The PDK used here is ASAP7 with modified .lib files: the timing, capacitance and power values were changed, while the .lef, .gds and wire RC files are unchanged. All results below are for the modified .lib, and differ from what the original PDK gives.

### src/rtl/muldiv_seq.sv
// Multi-cycle unsigned multiply/divide sequencer (MULTU/DIVU) that borrows an
// external ALU for its per-iteration add/subtract; results land in hi/lo.
module muldiv_seq #(
  parameter int         WIDTH   = 32,
  parameter logic [2:0] ALU_ADD = 3'b000,
  parameter logic [2:0] ALU_SUB = 3'b001
) (
  input  logic             clk,
  input  logic             reset_n,
  input  logic             start,
  input  logic             op,
  input  logic [WIDTH-1:0] a,
  input  logic [WIDTH-1:0] b,
  output logic [WIDTH-1:0] alu_srca,
  output logic [WIDTH-1:0] alu_srcb,
  output logic [2:0]       alu_ctrl,
  input  logic [WIDTH-1:0] alu_result,
  output logic             busy,
  output logic             done,
  output logic [WIDTH-1:0] hi,
  output logic [WIDTH-1:0] lo
);

  typedef enum logic [1:0] {IDLE, RUN, DONE} state_t;

  state_t           state_reg, state_next;
  logic [5:0]       cnt_reg, cnt_next;
  logic [WIDTH-1:0] phi_reg, phi_next;
  logic [WIDTH-1:0] plo_reg, plo_next;
  logic [WIDTH-1:0] d_reg, d_next;
  logic             op_reg, op_next;
  logic [WIDTH-1:0] hi_reg, hi_next;
  logic [WIDTH-1:0] lo_reg, lo_next;

  logic [WIDTH-1:0] t_val, s_val;
  logic [WIDTH:0]   r_val;
  logic             c_val, q_val;

  always_ff @(posedge clk or negedge reset_n) begin
    if (!reset_n) begin
      state_reg <= IDLE;
      cnt_reg   <= '0;
      phi_reg   <= '0;
      plo_reg   <= '0;
      d_reg     <= '0;
      op_reg    <= 1'b0;
      hi_reg    <= '0;
      lo_reg    <= '0;
    end else begin
      state_reg <= state_next;
      cnt_reg   <= cnt_next;
      phi_reg   <= phi_next;
      plo_reg   <= plo_next;
      d_reg     <= d_next;
      op_reg    <= op_next;
      hi_reg    <= hi_next;
      lo_reg    <= lo_next;
    end
  end

  always_comb begin
    state_next = state_reg;
    cnt_next   = cnt_reg;
    phi_next   = phi_reg;
    plo_next   = plo_reg;
    d_next     = d_reg;
    op_next    = op_reg;
    hi_next    = hi_reg;
    lo_next    = lo_reg;
    alu_ctrl   = ALU_ADD;
    alu_srca   = '0;
    alu_srcb   = '0;
    // Restoring-divide shift: the 33rd remainder bit comes from phi_reg[MSB].
    t_val      = {phi_reg[WIDTH-2:0], plo_reg[WIDTH-1]};
    r_val      = {phi_reg, plo_reg[WIDTH-1]};
    s_val      = phi_reg;
    c_val      = 1'b0;
    q_val      = 1'b0;

    case (state_reg)
      RUN: begin
        alu_srcb = d_reg;
        if (!op_reg) begin
          alu_ctrl = ALU_ADD;
          alu_srca = phi_reg;
          if (plo_reg[0]) begin
            s_val = alu_result;
            c_val = (alu_result < phi_reg);
          end
          phi_next = {c_val, s_val[WIDTH-1:1]};
          plo_next = {s_val[0], plo_reg[WIDTH-1:1]};
        end else begin
          alu_ctrl = ALU_SUB;
          alu_srca = t_val;
          if (r_val >= {1'b0, d_reg}) begin
            phi_next = alu_result;
            q_val    = 1'b1;
          end else begin
            phi_next = t_val;
          end
          plo_next = {plo_reg[WIDTH-2:0], q_val};
        end
        cnt_next = cnt_reg + 6'd1;
        if (cnt_reg == 6'(WIDTH - 1)) begin
          hi_next    = phi_next;
          lo_next    = plo_next;
          state_next = DONE;
        end
      end
      default: begin
        state_next = IDLE;
        if (start) begin
          op_next = op;
          if (op && (b == '0)) begin
            hi_next    = a;
            lo_next    = '1;
            state_next = DONE;
          end else begin
            cnt_next   = '0;
            phi_next   = '0;
            plo_next   = a;
            d_next     = b;
            state_next = RUN;
          end
        end
      end
    endcase
  end

  assign busy = (state_reg == RUN);
  assign done = (state_reg == DONE);
  assign hi   = hi_reg;
  assign lo   = lo_reg;

endmodule

### config.mk
export PLATFORM = asap7
export DESIGN_NAME = muldiv_seq
export DESIGN_NICKNAME = d
export VERILOG_FILES = /design/src/rtl/muldiv_seq.sv
export SDC_FILE = /design/constraint.sdc
export NUM_CORES = 1
export LEC_CHECK = 0
export ABC_AREA = 1
export BC_NLDM_LIB_FILES = /design/modified/asap7sc7p5t_AO_RVT_FF_nldm_211120.lib /design/modified/asap7sc7p5t_INVBUF_RVT_FF_nldm_220122.lib /design/modified/asap7sc7p5t_OA_RVT_FF_nldm_211120.lib /design/modified/asap7sc7p5t_SIMPLE_RVT_FF_nldm_211120.lib /design/modified/asap7sc7p5t_SEQ_RVT_FF_nldm_220123.lib
export BUFFER_PORTS_ARGS = -buffer_cell BUFx3_ASAP7_75t_R
export CAP_MARGIN = 20
export CORE_MARGIN = 1
export CORE_UTILIZATION = 41
export CORNER = BC
export CTS_CLUSTER_SIZE = 30
export DETAILED_ROUTE_END_ITERATION = 6
export GPL_TIMING_DRIVEN = 0
export PLACE_DENSITY = 0.73
export REMOVE_ABC_BUFFERS = 1
export SLEW_MARGIN = 10
export SYNTH_ARGS = -nofsm -noshare
export SYNTH_HDL_FRONTEND = slang
export SYNTH_SLANG_ARGS = --single-unit
### constraint.sdc
# times in ps, capacitances in fF
create_clock -name clk -period 460 [get_ports clk]
set_input_delay 138 -clock clk [delete_from_list [all_inputs] [get_ports clk]]
set_output_delay 138 -clock clk [all_outputs]
set_load 0.5 [all_outputs]
### asap7_excerpts/config.mk
# From asap7/config.mk (excerpt)
# A value set with ?= is a default, which the design's own settings replace.
export DONT_USE_CELLS          = *x1p*_ASAP7* *xp*_ASAP7*
export DONT_USE_CELLS          += SDF* ICG*
export IO_PLACER_H             ?= M4
export IO_PLACER_V             ?= M5
export PLACE_DENSITY ?= 0.60
export MIN_ROUTING_LAYER       ?= M2
export MIN_CLK_ROUTING_LAYER   ?= M4
export MAX_ROUTING_LAYER       ?= M7
### asap7_excerpts/tech.lef
# From asap7/lef/asap7_tech_1x_201209.lef (excerpt)
LAYER M1
  TYPE ROUTING ;
  DIRECTION VERTICAL ;
  PITCH 0.036 ;
  WIDTH 0.018 ;
END M1
LAYER M2
  TYPE ROUTING ;
  DIRECTION HORIZONTAL ;
  WIDTH 0.018 ;
  PITCH 0.045 0.036 ;
END M2
LAYER M3
  TYPE ROUTING ;
  DIRECTION VERTICAL ;
  PITCH 0.036 ;
  WIDTH 0.018 ;
END M3
LAYER M4
  TYPE ROUTING ;
  DIRECTION HORIZONTAL ;
  PITCH 0.048 ;
  WIDTH 0.024 ;
END M4
LAYER M5
  TYPE ROUTING ;
  DIRECTION VERTICAL ;
  PITCH 0.048 ;
  WIDTH 0.024 ;
END M5
LAYER M6
  TYPE ROUTING ;
  DIRECTION HORIZONTAL ;
  PITCH 0.064 ;
  WIDTH 0.032 ;
END M6
LAYER M7
  TYPE ROUTING ;
  DIRECTION VERTICAL ;
  PITCH 0.064 ;
  WIDTH 0.032 ;
  TYPE ROUTING ;
  DIRECTION VERTICAL ;
END M7
# From asap7/lef/asap7sc7p5t_28_R_1x_220121a.lef (excerpt)
SITE asap7sc7p5t
  CLASS CORE ;
  SIZE 0.054 BY 0.270 ;
END asap7sc7p5t
### asap7_excerpts/setRC.tcl
# From asap7/setRC.tcl (excerpt)
# kohm/um and fF/um, for estimates until the routed wires are extracted.
set_layer_rc -layer M2 -resistance 4.62311E-02 -capacitance 1.84542E-01
set_layer_rc -layer M3 -resistance 3.63251E-02 -capacitance 1.53955E-01
set_layer_rc -layer M4 -resistance 2.03083E-02 -capacitance 1.89434E-01
set_layer_rc -layer M5 -resistance 1.93005E-02 -capacitance 1.71593E-01
set_layer_rc -layer M6 -resistance 1.18619E-02 -capacitance 1.76146E-01
set_layer_rc -layer M7 -resistance 1.25311E-02 -capacitance 1.47030E-01
set_wire_rc -signal -resistance 3.23151E-02 -capacitance 1.73323E-01
set_wire_rc -clock -resistance 5.13971E-02 -capacitance 1.44549E-01
### asap7_excerpts/modified/cells.lib
/* Modified .lib (not the original ASAP7 values) */
/* An excerpt, not the whole library; the values are the modified ones that the flow read. Cells:
   for some kinds of gate, the type with the most total area after synthesis of the first run. Some
   cells of the worst setup path after layout of the first run are included. Delay tables are given
   for some arcs of that path, cut to the rows and columns near its slews and loads. Of an arc's
   conditions, only those that set its delay on the path are kept. Further tables are examples, with
   their first few index points only. Units and nominal conditions, the same in each file, are given
   once. Everything else is left out. */
/* /design/modified/asap7sc7p5t_AO_RVT_FF_nldm_211120.lib (modified) */
library (asap7sc7p5t_AO_RVT_FF_nldm_211120) {
  delay_model : table_lookup;
  capacitive_load_unit (1,ff);
  leakage_power_unit : "1pW";
  time_unit : "1ps";
  voltage_unit : "1V";
  input_threshold_pct_fall : 50;
  input_threshold_pct_rise : 50;
  nom_voltage : 0.77;
  output_threshold_pct_fall : 50;
  output_threshold_pct_rise : 50;
  slew_lower_threshold_pct_fall : 10;
  slew_lower_threshold_pct_rise : 10;
  slew_upper_threshold_pct_fall : 90;
  slew_upper_threshold_pct_rise : 90;
  lu_table_template (delay_template_7x7_x1) {
    variable_1 : input_net_transition;
    variable_2 : total_output_net_capacitance;
  }
  power_lut_template (power_template_7x7_x1) {
    variable_1 : input_transition_time;
    variable_2 : total_output_net_capacitance;
  }
  cell (AO21x1_ASAP7_75t_R) {
    area : 0.08748;
    pin (Y) {
      direction : output;
      function : "(A1 * A2) + (B)";
      timing () {
        related_pin : "B";
        timing_sense : positive_unate;
        timing_type : combinational;
        when : "(!A1 * A2)";
        cell_rise (delay_template_7x7_x1) {
          index_1 ("5, 10, 20");
          index_2 ("1.44, 2.88");
          values ( \
            "9.60783, 12.6246", \
            "10.7326, 13.7588", \
            "12.3997, 15.4561" \
          );
        }
      }
    }
    pin (A1) {
      direction : input;
      capacitance : 0.644808;
      rise_capacitance : 0.644808;
      fall_capacitance : 0.636061;
    }
    pin (A2) {
      direction : input;
      capacitance : 0.65954;
      rise_capacitance : 0.65954;
      fall_capacitance : 0.659361;
    }
    pin (B) {
      direction : input;
      capacitance : 0.659842;
      rise_capacitance : 0.651891;
      fall_capacitance : 0.659842;
    }
  }
  cell (AOI21x1_ASAP7_75t_R) {
    area : 0.11664;
    leakage_power () {
      value : 50.0914;
    }
    pin (Y) {
      direction : output;
      function : "(!A1 * !B) + (!A2 * !B)";
      internal_power () {
        related_pin : "B";
        when : "(!A1 * !A2)";
        rise_power (power_template_7x7_x1) {
          index_1 ("5, 10");
          index_2 ("0.36, 0.72");
          values ( \
            "0.441728, 0.448232", \
            "0.434294, 0.437902" \
          );
        }
      }
    }
    pin (A1) {
      direction : input;
      capacitance : 1.28938;
      rise_capacitance : 1.27221;
      fall_capacitance : 1.28938;
    }
    pin (A2) {
      direction : input;
      capacitance : 1.13336;
      rise_capacitance : 1.13239;
      fall_capacitance : 1.13336;
    }
    pin (B) {
      direction : input;
      capacitance : 1.29128;
      rise_capacitance : 1.29128;
      fall_capacitance : 1.2887;
    }
  }
}
/* /design/modified/asap7sc7p5t_INVBUF_RVT_FF_nldm_220122.lib (modified) */
library (asap7sc7p5t_INVBUF_RVT_FF_nldm_211120) {
  lu_table_template (delay_template_7x7_x1) {
    variable_1 : input_net_transition;
    variable_2 : total_output_net_capacitance;
  }
  cell (BUFx24_ASAP7_75t_R) {
    area : 0.4374;
    pin (Y) {
      direction : output;
      function : "A";
      timing () {
        related_pin : "A";
        timing_sense : positive_unate;
        timing_type : combinational;
        cell_rise (delay_template_7x7_x1) {
          index_1 ("20, 40");
          index_2 ("23.04, 46.08, 92.16");
          values ( \
            "19.7052, 23.1964, 29.4826", \
            "23.7076, 27.2157, 33.5363" \
          );
        }
      }
    }
    pin (A) {
      direction : input;
      capacitance : 3.4417;
      rise_capacitance : 3.4417;
      fall_capacitance : 3.43733;
    }
  }
  cell (BUFx2_ASAP7_75t_R) {
    area : 0.0729;
    leakage_power () {
      value : 50.4476;
    }
    pin (Y) {
      direction : output;
      function : "A";
    }
    pin (A) {
      direction : input;
      capacitance : 0.761695;
      rise_capacitance : 0.761695;
      fall_capacitance : 0.761252;
    }
  }
  cell (BUFx3_ASAP7_75t_R) {
    area : 0.08748;
    pin (Y) {
      direction : output;
      function : "A";
      timing () {
        related_pin : "A";
        timing_sense : positive_unate;
        timing_type : combinational;
        cell_rise (delay_template_7x7_x1) {
          index_1 ("10, 20");
          index_2 ("1.44, 2.88, 5.76, 11.52, 23.04");
          values ( \
            "10.6335, 11.9699, 14.3082, 18.6069, 26.937", \
            "12.8187, 14.171, 16.5195, 20.7834, 29.1162" \
          );
        }
      }
    }
    pin (A) {
      direction : input;
      capacitance : 0.915437;
      rise_capacitance : 0.915243;
      fall_capacitance : 0.915437;
    }
  }
  cell (INVx1_ASAP7_75t_R) {
    area : 0.04374;
    leakage_power () {
      value : 19.8959;
    }
    pin (Y) {
      direction : output;
      function : "!A";
    }
    pin (A) {
      direction : input;
      capacitance : 0.902505;
      rise_capacitance : 0.902455;
      fall_capacitance : 0.902505;
    }
  }
  cell (INVx3_ASAP7_75t_R) {
    area : 0.0729;
    pin (Y) {
      direction : output;
      function : "!A";
      timing () {
        related_pin : "A";
        timing_sense : negative_unate;
        timing_type : combinational;
        cell_rise (delay_template_7x7_x1) {
          index_1 ("20, 40");
          index_2 ("23.04, 46.08");
          values ( \
            "22.7139, 38.6338", \
            "28.2718, 44.23" \
          );
        }
      }
    }
    pin (A) {
      direction : input;
      capacitance : 2.58647;
      rise_capacitance : 2.58544;
      fall_capacitance : 2.58647;
    }
  }
}
/* /design/modified/asap7sc7p5t_OA_RVT_FF_nldm_211120.lib (modified) */
library (asap7sc7p5t_OA_RVT_FF_nldm_211120) {
  lu_table_template (delay_template_7x7_x1) {
    variable_1 : input_net_transition;
    variable_2 : total_output_net_capacitance;
  }
  cell (OA21x2_ASAP7_75t_R) {
    area : 0.10206;
    leakage_power () {
      value : 88.7947;
    }
    pin (Y) {
      direction : output;
      function : "(A1 * B) + (A2 * B)";
      timing () {
        related_pin : "A1";
        timing_sense : positive_unate;
        timing_type : combinational;
        cell_rise (delay_template_7x7_x1) {
          index_1 ("5, 10");
          index_2 ("1.44, 2.88, 5.76");
          values ( \
            "16.5691, 19.25, 23.842", \
            "18.1173, 20.7988, 25.3873" \
          );
        }
      }
    }
    pin (A1) {
      direction : input;
      capacitance : 0.766763;
      rise_capacitance : 0.756549;
      fall_capacitance : 0.766763;
    }
    pin (A2) {
      direction : input;
      capacitance : 0.804128;
      rise_capacitance : 0.804128;
      fall_capacitance : 0.804042;
    }
    pin (B) {
      direction : input;
      capacitance : 0.789038;
      rise_capacitance : 0.789038;
      fall_capacitance : 0.780272;
    }
  }
}
/* /design/modified/asap7sc7p5t_SIMPLE_RVT_FF_nldm_211120.lib (modified) */
library (asap7sc7p5t_SIMPLE_RVT_FF_nldm_250407) {
  lu_table_template (delay_template_7x7) {
    variable_1 : input_net_transition;
    variable_2 : total_output_net_capacitance;
  }
  power_lut_template (power_template_7x7) {
    variable_1 : input_transition_time;
    variable_2 : total_output_net_capacitance;
  }
  cell (AND2x6_ASAP7_75t_R) {
    area : 0.17496;
    pin (Y) {
      direction : output;
      function : "(A * B)";
      timing () {
        related_pin : "A";
        timing_sense : positive_unate;
        timing_type : combinational;
        cell_rise (delay_template_7x7) {
          index_1 ("40, 80, 160");
          index_2 ("5.76, 11.52");
          values ( \
            "32.4512, 37.1043", \
            "37.9516, 42.6719", \
            "44.623, 49.6019" \
          );
        }
      }
    }
    pin (A) {
      direction : input;
      capacitance : 1.35364;
      rise_capacitance : 1.35364;
      fall_capacitance : 1.32646;
    }
    pin (B) {
      direction : input;
      capacitance : 1.30427;
      rise_capacitance : 1.3027;
      fall_capacitance : 1.30427;
    }
  }
  cell (AND3x1_ASAP7_75t_R) {
    area : 0.08748;
    cell_leakage_power : 56.7444;
    leakage_power () {
      value : 56.7444;
    }
    pin (Y) {
      direction : output;
      function : "(A * B * C)";
      timing () {
        related_pin : "A";
        timing_sense : positive_unate;
        timing_type : combinational;
        cell_rise (delay_template_7x7) {
          index_1 ("160, 320");
          index_2 ("0.72, 1.44");
          values ( \
            "47.4135, 51.2521", \
            "60.3111, 64.6333" \
          );
        }
      }
    }
    pin (A) {
      direction : input;
      capacitance : 0.783986;
      rise_capacitance : 0.782906;
      fall_capacitance : 0.783986;
    }
    pin (B) {
      direction : input;
      capacitance : 0.734936;
      rise_capacitance : 0.734936;
      fall_capacitance : 0.721531;
    }
    pin (C) {
      direction : input;
      capacitance : 0.7745;
      rise_capacitance : 0.7745;
      fall_capacitance : 0.760174;
    }
  }
  cell (MAJx2_ASAP7_75t_R) {
    area : 0.13122;
    cell_leakage_power : 99.2873;
    leakage_power () {
      value : 99.2873;
    }
    pin (Y) {
      direction : output;
      function : "(A * B) + (A * C) + (B * C)";
      timing () {
        related_pin : "A";
        timing_sense : positive_unate;
        timing_type : combinational;
        cell_rise (delay_template_7x7) {
          index_1 ("5, 10, 20");
          index_2 ("1.44, 2.88");
          values ( \
            "23.4441, 27.0712", \
            "25.4817, 29.1032", \
            "29.5123, 33.123" \
          );
        }
      }
    }
    pin (A) {
      direction : input;
      capacitance : 0.778905;
      rise_capacitance : 0.778905;
      fall_capacitance : 0.778544;
    }
    pin (B) {
      direction : input;
      capacitance : 1.47583;
      rise_capacitance : 1.46279;
      fall_capacitance : 1.47583;
    }
    pin (C) {
      direction : input;
      capacitance : 1.27093;
      rise_capacitance : 1.26792;
      fall_capacitance : 1.27093;
    }
  }
  cell (NAND3x2_ASAP7_75t_R) {
    area : 0.2916;
    cell_leakage_power : 152.827;
    leakage_power () {
      value : 152.827;
    }
    pin (Y) {
      direction : output;
      function : "(!A) + (!B) + (!C)";
      timing () {
        related_pin : "A";
        timing_sense : negative_unate;
        timing_type : combinational;
        cell_rise (delay_template_7x7) {
          index_1 ("5, 10");
          index_2 ("1.44, 2.88");
          values ( \
            "9.83136, 12.7371", \
            "11.9499, 14.8046" \
          );
        }
      }
    }
    pin (A) {
      direction : input;
      capacitance : 2.94892;
      rise_capacitance : 2.93858;
      fall_capacitance : 2.94892;
    }
    pin (B) {
      direction : input;
      capacitance : 2.87736;
      rise_capacitance : 2.87736;
      fall_capacitance : 2.78579;
    }
    pin (C) {
      direction : input;
      capacitance : 2.66965;
      rise_capacitance : 2.66965;
      fall_capacitance : 2.57043;
    }
  }
  cell (NOR2x1_ASAP7_75t_R) {
    area : 0.08748;
    cell_leakage_power : 44.9554;
    leakage_power () {
      value : 44.9554;
    }
    pin (Y) {
      direction : output;
      function : "(!A * !B)";
      timing () {
        related_pin : "A";
        timing_sense : negative_unate;
        timing_type : combinational;
        cell_rise (delay_template_7x7) {
          index_1 ("5, 10");
          index_2 ("0.72, 1.44, 2.88");
          values ( \
            "6.72714, 8.60009, 12.2633", \
            "7.93548, 9.86821, 13.5498" \
          );
        }
      }
      internal_power () {
        related_pin : "B";
        rise_power (power_template_7x7) {
          index_1 ("5, 10");
          index_2 ("0.72, 1.44");
          values ( \
            "0.658538, 0.673757", \
            "0.641617, 0.654238" \
          );
        }
      }
    }
    pin (A) {
      direction : input;
      capacitance : 1.32912;
      rise_capacitance : 1.28436;
      fall_capacitance : 1.32912;
    }
    pin (B) {
      direction : input;
      capacitance : 1.34711;
      rise_capacitance : 1.34711;
      fall_capacitance : 1.34472;
    }
  }
  cell (OR4x1_ASAP7_75t_R) {
    area : 0.10206;
    cell_leakage_power : 44.3886;
    leakage_power () {
      value : 44.3886;
    }
    pin (Y) {
      direction : output;
      function : "(A) + (B) + (C) + (D)";
      timing () {
        related_pin : "A";
        timing_sense : positive_unate;
        timing_type : combinational;
        cell_rise (delay_template_7x7) {
          index_1 ("5, 10, 20");
          index_2 ("0.72, 1.44, 2.88");
          values ( \
            "10.5726, 12.7555, 16.8495", \
            "12.0832, 14.2688, 18.3747", \
            "14.1655, 16.3947, 20.5356" \
          );
        }
      }
    }
    pin (A) {
      direction : input;
      capacitance : 0.775177;
      rise_capacitance : 0.775177;
      fall_capacitance : 0.773348;
    }
    pin (B) {
      direction : input;
      capacitance : 0.724101;
      rise_capacitance : 0.71053;
      fall_capacitance : 0.724101;
    }
    pin (C) {
      direction : input;
      capacitance : 0.722554;
      rise_capacitance : 0.707606;
      fall_capacitance : 0.722554;
    }
    pin (D) {
      direction : input;
      capacitance : 0.743923;
      rise_capacitance : 0.727671;
      fall_capacitance : 0.743923;
    }
  }
  cell (TIEHIx1_ASAP7_75t_R) {
    area : 0.04374;
    cell_leakage_power : 0.553501;
    leakage_power () {
      value : 0.553501;
    }
    pin (H) {
      direction : output;
      function : "1";
    }
  }
}
/* /design/modified/asap7sc7p5t_SEQ_RVT_FF_nldm_220123.lib (modified) */
library (asap7sc7p5t_SEQ_RVT_FF_nldm_220123) {
  lu_table_template (delay_template_7x7) {
    variable_1 : input_net_transition;
    variable_2 : total_output_net_capacitance;
  }
  power_lut_template (passive_power_template_7x1) {
    variable_1 : input_transition_time;
  }
  cell (DFFASRHQNx1_ASAP7_75t_R) {
    area : 0.37908;
    leakage_power () {
      value : 118.216;
    }
    pin (QN) {
      direction : output;
      function : "IQN";
      timing () {
        related_pin : "CLK";
        timing_sense : non_unate;
        timing_type : rising_edge;
        cell_fall (delay_template_7x7) {
          index_1 ("5, 10");
          index_2 ("1.44, 2.88, 5.76");
          values ( \
            "34.3746, 39.7431, 47.9314", \
            "35.6812, 41.0503, 49.2362" \
          );
        }
      }
    }
    pin (CLK) {
      direction : input;
      capacitance : 0.503152;
      rise_capacitance : 0.503152;
      fall_capacitance : 0.502958;
      internal_power () {
        when : "(!D * !RESETN * !SETN * !QN)";
        rise_power (passive_power_template_7x1) {
          index_1 ("5, 10");
          values ( \
            "0.538545, 0.530753" \
          );
        }
      }
    }
    pin (D) {
      direction : input;
      capacitance : 0.623429;
      rise_capacitance : 0.623429;
      fall_capacitance : 0.620511;
    }
    pin (RESETN) {
      direction : input;
      capacitance : 0.802909;
      rise_capacitance : 0.802909;
      fall_capacitance : 0.800303;
    }
    pin (SETN) {
      direction : input;
      capacitance : 1.16446;
      rise_capacitance : 1.16211;
      fall_capacitance : 1.16446;
    }
    ff (IQN,IQNN) {
      clear : "!SETN";
      clocked_on : "CLK";
      next_state : "!D";
      preset : "!RESETN";
    }
  }
}
(results with the modified .lib)
# Word-level counts from Yosys, hierarchy flattened
# Cells that the tools add are included.
[classes]
n_reduce_logical = 8
magnitude_cmp = 2
n_addsub = 1
bitwise = 2
mux = 32
n_eq_ne = 5
[op_table]
columns = ["cell", "n"]
rows = [
  ["$mux W32", 21],
  ["$ge A33 B32 Y1", 1],
  ["$logic_not A32 Y1", 1],
  ["$lt A32 B32 Y1", 1],
  ["$mux W6", 3],
  ["$mux W2", 4],
  ["$add A6 B1 Y6 const B", 1],
  ["$eq A6 B5 Y1 const B", 1],
  ["$reduce_and A3 Y1", 2],
  ["$mux W1", 4],
  ["$reduce_and A2 Y1", 2],
  ["$reduce_bool A2 Y1", 2],
  ["$eq A2 B1 Y1 const B", 1],
  ["$eq A2 B2 Y1 const B", 1],
  ["$ne A2 B1 Y1 const B", 1],
  ["$ne A2 B2 Y1 const B", 1],
  ["$not A1 Y1", 2],
  ["$logic_and A1 B1 Y1", 1],
]
[totals]
reg_bits = 169
out_inout_bits = 133
elab_cells = 58

# Depth between registers and ports, before layout
# Gate-level depths: netlist of the first run.
[logic_depth]
word_depth = 5
depth_mapped = 15
ltp_nobuf = 13

# Worst setup path before layout of the first run
# OpenSTA, ideal clock, no wires.
[synth_path]
kind = "input to register"
from = "input b[0]"
to = "register cnt_reg[5]"
cell_stages = 12
n_path_buf = 2
arrival_ps = 301.2
setup_slack_ps = 146.4
path_cell_list = "INVx1 -> AND3x1 -> INVx1 -> OR4x1 -> NOR2x1 -> AOI21x1 -> BUFx2 -> NOR2x1 -> BUFx2 -> NOR2x1 -> INVx1 -> AO21x1"
[synth_via]
elab_chain_cells = 4
[synth_rtl]
columns = ["element", "line", "rtl"]
rows = [
  ["from (decl)", "13", "input logic [WIDTH-1:0] b,"],
  ["$logic_not A32 Y1", "114", "if (op && (b == '0)) begin"],
  ["$logic_and A1 B1 Y1", "114", ""],
  ["$ne A2 B2 Y1 (no line)", "--", ""],
  ["$reduce_and A2 Y1 (no line)", "--", ""],
  ["to (signal assigned)", "51", "cnt_reg <= cnt_next;"],
  ["to (decl)", "27", "logic [5:0] cnt_reg, cnt_next;"],
]
# Every way passes these cells.
# A chain may end at the register's enable or synchronous reset.

# Final worst setup path of the first run
[layout_path]
from = "register state_reg[0]"
to = "output alu_srca[1]"
[layout_via]
elab_chain_cells = 2
[layout_rtl]
columns = ["element", "line", "rtl"]
rows = [
  ["from (decl)", "26", "state_t state_reg, state_next;"],
  ["from (signal assigned)", "50", "state_reg <= state_next;"],
  ["$eq A2 B1 Y1", "80", "case (state_reg)"],
  ["$mux W32", "80", ""],
  ["to (decl)", "14", "output logic [WIDTH-1:0] alu_srca,"],
]
# Every way passes these cells.

# The excerpt's cells in the synthesized netlist of the first run
[synth_cells_by_type]
columns = ["cell", "n", "area_um2"]
rows = [
  ["DFFASRHQNx1", 169, 64.065],
  ["AOI21x1", 136, 15.863],
  ["AO21x1", 169, 14.784],
  ["NOR2x1", 144, 12.597],
  ["INVx1", 269, 11.766],
  ["OA21x2", 94, 9.594],
  ["NAND3x2", 30, 8.748],
  ["BUFx2", 92, 6.707],
  ["AND3x1", 65, 5.686],
  ["BUFx3", 20, 1.750],
  ["OR4x1", 10, 1.021],
  ["MAJx2", 1, 0.131],
  ["INVx3", 1, 0.073],
  ["TIEHIx1", 1, 0.044],
  ["other types (26)", 419, 56.439],
  ["total", 1620, 209.267],
]

# Worst setup path after layout of the first run, arc by arc
# Loads are pin plus wire capacitance. Wire resistance can move a delay away from a plain table lookup.
[layout_path_start]
kind = "register to output"
launch_clock_arrival_ps = 54.8
[layout_arcs]
columns = ["cell", "pins", "edges", "wire_delay_in_ps", "input_transition_ps", "output_load_fF", "cell_delay_ps", "out_arrival_ps"]
rows = [
  ["DFFASRHQNx1", "CLK -> QN", "rise -> fall", 0.0, 9.2, 2.63, 39.8, 94.6],
  ["INVx3", "A -> Y", "fall -> rise", 0.2, 22.1, 39.09, 25.1, 119.9],
  ["AND2x6", "A -> Y", "rise -> rise", 3.6, 71.4, 4.67, 35.8, 159.2],
  ["BUFx3", "A -> Y", "rise -> rise", 0.1, 15.0, 18.53, 20.9, 180.3],
  ["BUFx24", "A -> Y", "rise -> rise", 4.3, 38.2, 68.53, 21.9, 206.4],
  ["AND3x1", "A -> Y", "rise -> rise", 57.0, 179.6, 0.89, 49.9, 313.3],
  ["AO21x1", "B -> Y", "rise -> rise", 0.1, 17.6, 1.94, 12.9, 326.3],
  ["BUFx3", "A -> Y", "rise -> rise", 0.3, 12.2, 0.70, 10.4, 337.1],
]
[layout_path_end]
arrival_ps = 337.1
required_time_ps = 322.0
setup_slack_ps = -15.1

(results with the modified .lib)
==> results.py, run 1 <==
metrics = {
    "finish": {
        "areaGrowthSynthToFinish_pct": 18.4,
        "mostFrequentLayoutCells": "INVx1, BUFx3, AO21x1, DFFASRHQNx1, TIEHIx1",
        "drive_above_1_share": 0.307,
        "stdcell_area_um2": 248,
        "final_cells": 2131,
        "final_util": 0.491,
        "final_common_cell": "INVx1",
        "antenna-diode-count": 0,
        "nets": 2052,
    },
    "logic_synthesis": {
        "ys_seq_area_frac": 0.306,
        "synth-seq-cells": 169,
        "synth.distinct_cells": 40,
        "syn_area_um2": 209,
        "ys_warn_count": 1,
        "synth.avg_cell_area_um2": 0.129,
        "netlist_instances": 1620,
    },
    "die": {
        "start_util": 0.415,
        "pin_count": 233,
        "die-area_um2": 605,
        "fp.dieW_um": 24.6,
        "rows": 83,
        "die_y_um": 24.6,
        "fp.coreArea_um2": 505,
    },
    "pwr": {
        "p_leak_nw": 89.0,
        "totalPowerFinal_mw": 8.24,
        "p_per_area_mw_per_mm2": 33300,
        "ir_drop_mv": 10.5,
    },
    "timing": {
        "whs_ps": 32.6,
        "tightest_slew_ps": 211,
        "final_hold_viol_count": 0,
        "setup_viol": 4,
        "timing.fmax_mhz": 2100,
        "drv_slew": 0,
        "fin_tns_setup_ps": -38.6,
        "timing.final.crit_share": 1.03,
        "rsz0062_at_grt": "no",
        "setup_ws_ps": -15.1,
        "skew_ps": 8.97,
        "relSlewSlack": 0.339,
        "fin_crit_ps": 475,
    },
    "setup_path": {
        "worstPathArrival_ps": 337,
        "crit_buf_inv": 4,
        "path_class": "reg2out",
        "r2r_setup_slack_ps": 82,
        "slowest_delay_ps": 50,
        "cpLargestDelayFamily": "simple AND/OR/NAND/NOR gates",
        "end_kind": "output pin",
        "crit_top_cell": "BUFx3",
        "start_kind": "register",
        "slowest_stage": "AND3x1",
        "required_ps": 322,
        "path_cells": "INVx3 > AND2x6 > BUFx3 > BUFx24 > AND3x1 > AO21x1 > BUFx3",
        "r2r-start": "state_reg[0]",
        "critical_path.startpoint": "state_reg[0]",
        "worstPathMaxFanout": 68,
    },
    "placement": {
        "place.gp.congestion": 0.561,
        "dp_slack_ps": -16.7,
        "placedCellCount": 2094,
        "io_buffers": 230,
        "dpl.hpwl_um": 4230,
        "placed_area_um2": 239,
    },
    "status": {
        "failed_checks": "setup timing",
        "status": "complete, but fails checks",
    },
    "cts": {
        "cts_hold_buf": 0,
        "clock_latency_ps": 59,
        "cts_tree": "built",
        "cts_max_level": 4,
        "numCtsBuffers": 17,
        "cts-root-buf": "BUFx8",
        "clock_path_buffers": 2,
        "cts_sinks": 169,
        "clk_pin_slew_worst_paths_ps": 11,
    },
    "drt": {
        "drtAntennaViolNets": 0,
        "avgViaCountPerCell": 7.58,
        "wl_per_cell_um": 2.64,
        "vias": 16200,
        "dr.pass1.iters": 4,
        "first_iter_violations": 295,
        "drc_errors": 0,
        "wl_um": 5620,
    },
    "grt": {
        "grt_pass1_vias": 14800,
        "grt_use_total": 0.112,
        "grt-ovfl-total": 0,
        "grt_pass1_wl_um": 8430,
        "grt_max_degree": 75,
    },
    "flow_run": {
        "drv_cap": 0,
    },
    "worst_hold_path": {
        "min_path_type": "reg2reg",
        "holdCritStartpoint": "lo[14]",
    },
}
worst reg2reg max path: stages, from the launching register on:
cell	delay, ps
DFFASRHQNx1	40
INVx3	25
AND2x6	39
BUFx3	21
BUFx24	26
NOR2x1	150
BUFx10	39
NOR2x1	15
INVx1	5
AO21x1	11
routing by layer:
layer / vias up / global-route usage / part of all wire / routed length, um
M4: 170 / 0.0432 / 0.12 / 678
M2: 9012 / 0.255 / 0.36 / 2030
M7: - / 0 / 0 / 0
M6: 0 / 0 / 0 / 0
M1: 5826 / - / - / -
M3: 1143 / 0.220 / 0.48 / 2700
M5: 2 / 0.0325 / 0.038 / 212
path summary, 6_finish.rpt:
path / endpoint / depth (start not counted)
worst max-delay path: alu_srca[1] / 7
worst min-delay path: lo[14] / 1
worst max register to register: cnt_reg[5] / 9
worst min register to register: lo[14] / 1
max in group asynchronous: hi[1] / 2
min in group asynchronous: d_reg[16] / 1
Yosys cell counts:
cell type	count	area share
INVx1	269	0.056
AO21x1	169	0.071
DFFASRHQNx1	169	0.31
NOR2x1	144	0.060
AOI21x1	136	0.076
OA21x2	94	0.046
BUFx2	92	0.032
NAND2x1	85	0.036
AND3x1	65	0.027
AOI22x1	64	0.045
AND2x2	38	0.016
AOI211x1	35	0.029
NOR3x1	34	0.026
AO211x2	32	0.036
OA211x2	32	0.018
NAND3x2	30	0.042
NOR2x2	21	0.015
BUFx3	20	0.0084
BUFx6f	18	0.013
INVx2	10	0.0028
OR4x1	10	0.0049
BUFx4f	8	0.0045
NAND2x2	7	0.0049
OAI21x1	6	0.0033
BUFx12f	5	0.0063
OA22x2	5	0.0035
AO31x2	3	0.0033
AO32x1	3	0.0017
NAND3x1	3	0.0023
OR2x2	2	0.00084
OR3x1	2	0.00084
AND2x4	1	0.00070
AND4x1	1	0.00049
BUFx10	1	0.00098
INVx3	1	0.00035
INVx4	1	0.00042
MAJx2	1	0.00063
OAI22x1	1	0.00070
TIEHIx1	1	0.00021
TIELOx1	1	0.00021
final cells by class:
cell class / count / area [um2]
clock buffers: 21 / 6.85
repair buffers: 286 / 31.0
clock inverters: 11 / 1.57
well taps: 166 / 4.84
tie cells: 171 / 7.48
flip-flops and latches: 169 / 64.1
multi-input cells: 1026 / 120
fillers: 2497 / 257
inverters: 281 / 12.6
timing repair:
| item | in CTS | in global routing |
|---|---|---|
| endpoints found under the hold margin | 0 | 0 |
| pin swaps | 1 | 1 |
| setup buffers | 1 | 1 |
| setup endpoints to repair | 23 | 8 |
| gates resized for setup | 2 | 1 |
| cloned | 2 | 0 |
cells by family (layout without fill, tap and decap cells):
logic type | Yosys count | after routing | synth area share
flip-flops | 169 | 169 | 0.306
AND/OR/NAND/NOR | 443 | 445 | 0.236
AO/OA/AOI/OAI | 580 | 580 | 0.332
adder cells (fa/ha/maj) | 1 | 1 | 0.000627
other | 2 | 171 | 0.000418
buffers and inverters | 425 | 599 | 0.124
power breakdown:
part           internal (mW)  switching (mW)
Clock                  0.707           0.320
Combinational           2.85            2.26
Sequential              1.65           0.460
Total                   5.20            3.04
(Power assumes the default switching activity.)
==> run 2: changes to the inputs <==
- CTS_BUF_LIST: unset -> BUFx4_ASAP7_75t_R BUFx8_ASAP7_75t_R BUFx16f_ASAP7_75t_R
(results with the modified .lib)
==> results.py, run 2 (same netlist as run 1, synthesis figures left out) <==
metrics = {
    "status": {
        "status": "complete, no violations",
    },
    "setup_path": {
        "path_cells": "INVx3 > AND2x6 > BUFx3 > BUFx24 > AND3x1 > AO21x1 > BUFx3",
        "required_ps": 322,
        "worstPathArrival_ps": 317,
        "r2r-start": "phi_reg[27]",
        "worstPathMaxFanout": 68,
        "worst-r2r-cell-count": 14,
        "end_kind": "output pin",
        "r2r_setup_slack_ps": 94,
        "start_kind": "register",
        "slowest_stage": "AND3x1",
        "r2r-end": "phi_reg[6]",
        "path_class": "reg2out",
        "crit_top_cell": "BUFx3",
        "slowest_delay_ps": 46,
    },
    "pwr": {
        "totalPowerFinal_mw": 8.17,
        "ir_drop_mv": 9.88,
        "p_per_area_mw_per_mm2": 33000,
        "p_leak_nw": 88.7,
    },
    "drt": {
        "drc_errors": 0,
        "drtAntennaViolNets": 0,
        "vias": 16200,
        "wl_um": 5610,
        "dr.pass1.iters": 4,
        "first_iter_violations": 331,
        "wl_per_cell_um": 2.63,
        "avgViaCountPerCell": 7.60,
    },
    "grt": {
        "grt-ovfl-total": 0,
        "grt_pass1_wl_um": 8410,
        "grt_max_degree": 75,
        "grt_pass1_vias": 14800,
        "grt_use_total": 0.112,
    },
    "timing": {
        "fin_crit_ps": 455,
        "drv_slew": 0,
        "timing.fmax_mhz": 2200,
        "relSlewSlack": 0.347,
        "whs_ps": 32.6,
        "skew_ps": 10.7,
        "timing.final.crit_share": 0.990,
        "setup_viol": 0,
        "rsz0062_at_grt": "no",
        "tightest_slew_ps": 209,
        "final_hold_viol_count": 0,
    },
    "die": {
        "pin_count": 233,
        "die_y_um": 24.6,
        "die-area_um2": 605,
        "rows": 83,
        "fp.coreArea_um2": 505,
        "fp.dieW_um": 24.6,
        "start_util": 0.415,
    },
    "cts": {
        "numCtsBuffers": 17,
        "cts_max_level": 4,
        "clk_pin_slew_worst_paths_ps": 11,
        "cts-root-buf": "BUFx8",
        "cts_sinks": 169,
        "clock_latency_ps": 60,
        "cts_hold_buf": 0,
        "cts_tree": "built",
        "clock_path_buffers": 2,
    },
    "placement": {
        "io_buffers": 230,
        "placed_area_um2": 239,
        "dpl.hpwl_um": 4230,
        "place.gp.congestion": 0.561,
        "placedCellCount": 2094,
    },
    "finish": {
        "final_cells": 2131,
        "mostFrequentLayoutCells": "INVx1, BUFx3, AO21x1, DFFASRHQNx1, TIEHIx1",
        "areaGrowthSynthToFinish_pct": 18.2,
        "stdcell_area_um2": 247,
        "final_common_cell": "INVx1",
        "drive_above_1_share": 0.307,
        "antenna-diode-count": 0,
        "final_util": 0.490,
        "fillers": 2500,
        "nets": 2052,
    },
    "worst_hold_path": {
        "worstHoldPathCells": 1,
        "holdCritStartpoint": "lo[14]",
        "min_path_type": "reg2reg",
        "whs_endpoint": "lo[14]",
    },
    "flow_run": {
        "drv_cap": 0,
    },
}
run 2: changes by cell type in the layout (fill, tap and decap cells not counted), sizes merged:
cell,before,now
BUF,307,306
INV,290,291
run 2: what timing repair did:
| item | CTS | global route |
|---|---|---|
| setup buffers | 1 | 1 |
| gates resized for setup | 2 | 1 |
| pin swaps | 1 | 1 |
| gates cloned | 2 | 0 |
| endpoints found under the setup margin | 23 | 8 |
run 2: critical path, delay by kind of cell, from the launching register on:
kind,cells,cell delay (ps)
buf+inv,4,81
compound gates,1,13
simple gates,2,82
flops,1,40
run 2: worst max path at each step:
stage / slack (ps) / cells past startpoint / startpoint / endpoint
after floorplan: -689 / 4 / state_reg[1] / lo[10]
after global placement: -1051 / 5 / state_reg[1] / hi[22]
after detailed placement: -17 / 8 / state_reg[1] / alu_srca[0]
after CTS: 5 / 8 / state_reg[0] / alu_srca[0]
after global routing: 2 / 8 / state_reg[0] / alu_srca[0]
final: 5 / 7 / state_reg[0] / alu_srca[1]
run 2: through the flow:
step                      TNS, ps  worst slack (ps)
after floorplan            -79277              -689
after global placement    -127434             -1051
after detailed placement    -16.7             -16.7
after CTS                       0              5.28
after global routing            0              1.80
final                           0              4.74
run 2: area by class of cell:
class | instances | area, um2 | area share
clock buffers | 20 | 6.27 | 0.0253
inverters | 281 | 12.6 | 0.0508
well taps | 166 | 4.84 | 0.0196
flip-flops and latches | 169 | 64.1 | 0.259
repair buffers | 286 | 31.0 | 0.125
tie cells | 171 | 7.48 | 0.0302
multi-input cells | 1026 | 120 | 0.483
clock inverters | 12 | 1.63 | 0.00660
run 2: where the power goes:
| part | internal, mW | switching (mW) | total (mW) | leakage, nW |
|---|---|---|---|---|
| registers | 1.65 | 0.459 | 2.11 | 12.7 |
| logic | 2.84 | 2.26 | 5.11 | 71.7 |
| clock network | 0.640 | 0.320 | 0.960 | 4.27 |
run 2: routing by layer:
metal	track usage	share of wire	wire, um
M5	0.0316	0.038	215
M7	0	0	0
M6	0	0	0
M2	0.256	0.36	2030
M3	0.218	0.48	2670
M4	0.0448	0.12	688
==> run 3: changes to the inputs <==
- CELL_PAD_IN_SITES_DETAIL_PLACEMENT: unset -> 1
- CELL_PAD_IN_SITES_GLOBAL_PLACEMENT: unset -> 1
- CTS_BUF_LIST: BUFx4_ASAP7_75t_R BUFx8_ASAP7_75t_R BUFx16f_ASAP7_75t_R -> unset
- PLACE_DENSITY: 0.73 -> 0.86
(results with the modified .lib)
==> results.py, run 3 (same netlist as run 1, synthesis figures left out) <==
metrics = {
    "status": {
        "status": "complete, no violations",
    },
    "setup_path": {
        "end_kind": "output pin",
        "critical_path.startpoint": "state_reg[0]",
        "path_class": "reg2out",
        "r2r-start": "state_reg[0]",
        "r2r_setup_slack_ps": 84,
        "crit_buf_inv": 4,
        "slowest_delay_ps": 44,
        "path_cells": "INVx3 > AND2x6 > BUFx3 > BUFx24 > AND3x1 > AO21x1 > BUFx3",
        "cpLargestDelayFamily": "simple AND/OR/NAND/NOR gates",
        "worstPathMaxFanout": 52,
        "worst-r2r-cell-count": 12,
        "crit_end": "alu_srca[31]",
        "start_kind": "register",
        "worstSetupPathDepth": 7,
        "worstPathArrival_ps": 317,
        "required_ps": 322,
        "crit_top_cell": "BUFx3",
        "r2r-end": "hi[6]",
        "slowest_stage": "AND3x1",
    },
    "placement": {
        "io_buffers": 230,
        "place.gp.congestion": 0.561,
        "dpl.hpwl_um": 4460,
        "placedCellCount": 2094,
    },
    "cts": {
        "cts-root-buf": "BUFx8",
        "cts_max_level": 4,
        "cts_tree": "built",
        "numCtsBuffers": 17,
        "clock_latency_ps": 63,
        "clock_path_buffers": 2,
        "cts_hold_buf": 0,
        "cts_sinks": 169,
        "clk_pin_slew_worst_paths_ps": 9,
    },
    "timing": {
        "timing.fmax_mhz": 2200,
        "drv_slew": 0,
        "skew_ps": 13.8,
        "rsz0062_at_grt": "no",
        "timing.final.crit_share": 0.989,
        "setup_viol": 0,
        "fin_crit_ps": 455,
        "final_hold_viol_count": 0,
        "tightest_slew_ps": 205,
        "relSlewSlack": 0.361,
    },
    "finish": {
        "fillers": 3348,
        "final_util": 0.490,
        "mostFrequentLayoutCells": "INVx1, BUFx3, AO21x1, DFFASRHQNx1, TIEHIx1",
        "areaGrowthSynthToFinish_pct": 18.2,
        "antenna-diode-count": 0,
        "drive_above_1_share": 0.307,
        "multi_input_area_um2": 120,
        "nets": 2053,
        "seqCellArea_um2": 64.1,
        "final_common_cell": "INVx1",
        "final_cells": 2132,
    },
    "drt": {
        "drc_errors": 0,
        "dr.pass1.iters": 4,
        "drtAntennaViolNets": 0,
        "wl_um": 5970,
        "avgViaCountPerCell": 7.68,
        "wl_per_cell_um": 2.80,
        "first_iter_violations": 320,
        "vias": 16400,
    },
    "worst_hold_path": {
        "min_path_type": "reg2reg",
    },
    "die": {
        "die_y_um": 24.6,
        "fp.coreArea_um2": 505,
        "pin_count": 233,
        "rows": 83,
        "fp.dieW_um": 24.6,
        "start_util": 0.415,
        "die-area_um2": 605,
    },
    "grt": {
        "grt-ovfl-total": 0,
        "grt_pass1_vias": 15500,
        "grt_max_degree": 70,
        "grt_pass1_wl_um": 8970,
        "grt_use_total": 0.119,
    },
    "pwr": {
        "ir_drop_mv": 10.2,
        "p_leak_nw": 88.8,
        "p_per_area_mw_per_mm2": 33400,
    },
    "flow_run": {
        "drv_cap": 0,
    },
}
[run 3: changes by cell type in the layout (fill, tap and decap cells not counted), moves of 2 or more]
| cell | before | now |
|---|---|---|
| BUFx10 | 9 | 7 |
| INVx5 | 5 | 0 |
| BUFx16f | 20 | 18 |
| INVx6 | 2 | 0 |
| BUFx12 | 0 | 5 |
| BUFx2 | 0 | 4 |
| INVx3 | 4 | 6 |
[run 3: through the flow]
step	setup WS, ps	total power [mW]	TNS [ps]	hold WS, ps	cell area [um2]
2_1_floorplan	-689	6.28	-79277	31.4	203
3_3_place_gp	-1062	7.32	-130314	32.3	228
3_5_place_dp	-13.7	7.23	-13.7	32.4	239
4_1_cts	2.04	8.26	0	32.5	247
5_1_grt	2.93	8.49	0	33.3	247
6_report	4.85	8.26	0	32.6	247
[run 3: per-layer routing]
layer | wire length (um) | GRT usage | part of all wire
M2 | 2210 | 0.266 | 0.37
M4 | 595 | 0.0415 | 0.10
M5 | 192 | 0.0285 | 0.032
M6 | 0 | 0 | 0
M7 | 0 | 0 | 0
M3 | 2980 | 0.245 | 0.50
[run 3: layout make-up]
class / instances / share of cell area
clock buffers: 28 / 0.0299
clock inverters: 4 / 0.00118
inverters: 281 / 0.0518
multi-input cells: 1026 / 0.483
flip-flops and latches: 169 / 0.259
well taps: 166 / 0.0196
tie cells: 171 / 0.0302
repair buffers: 287 / 0.125
[run 3: power by group]
part	switching [mW]	internal, mW
logic	2.31	2.84
clock network	0.280	0.725
registers	0.455	1.65
total	3.04	5.21
[run 3: how the worst min path moves through the flow]
stage | start | endpoint | slack [ps] | depth (start not counted)
2_1_floorplan | lo[10] | lo[10] | 31 | 1
3_3_place_gp | lo[23] | lo[23] | 32 | 1
3_5_place_dp | lo[24] | lo[24] | 32 | 1
4_1_cts | lo[24] | lo[24] | 33 | 1
5_1_grt | lo[16] | lo[16] | 33 | 1
6_report | lo[24] | lo[24] | 33 | 1
[run 3: timing repair]
action                                  CTS  global route
pin swaps                                 1             0
endpoints found under the hold margin     0             0
setup buffers                             2             1
endpoints found under the setup margin   26            34
gates resized for setup                   3             3
gates cloned                              2             0
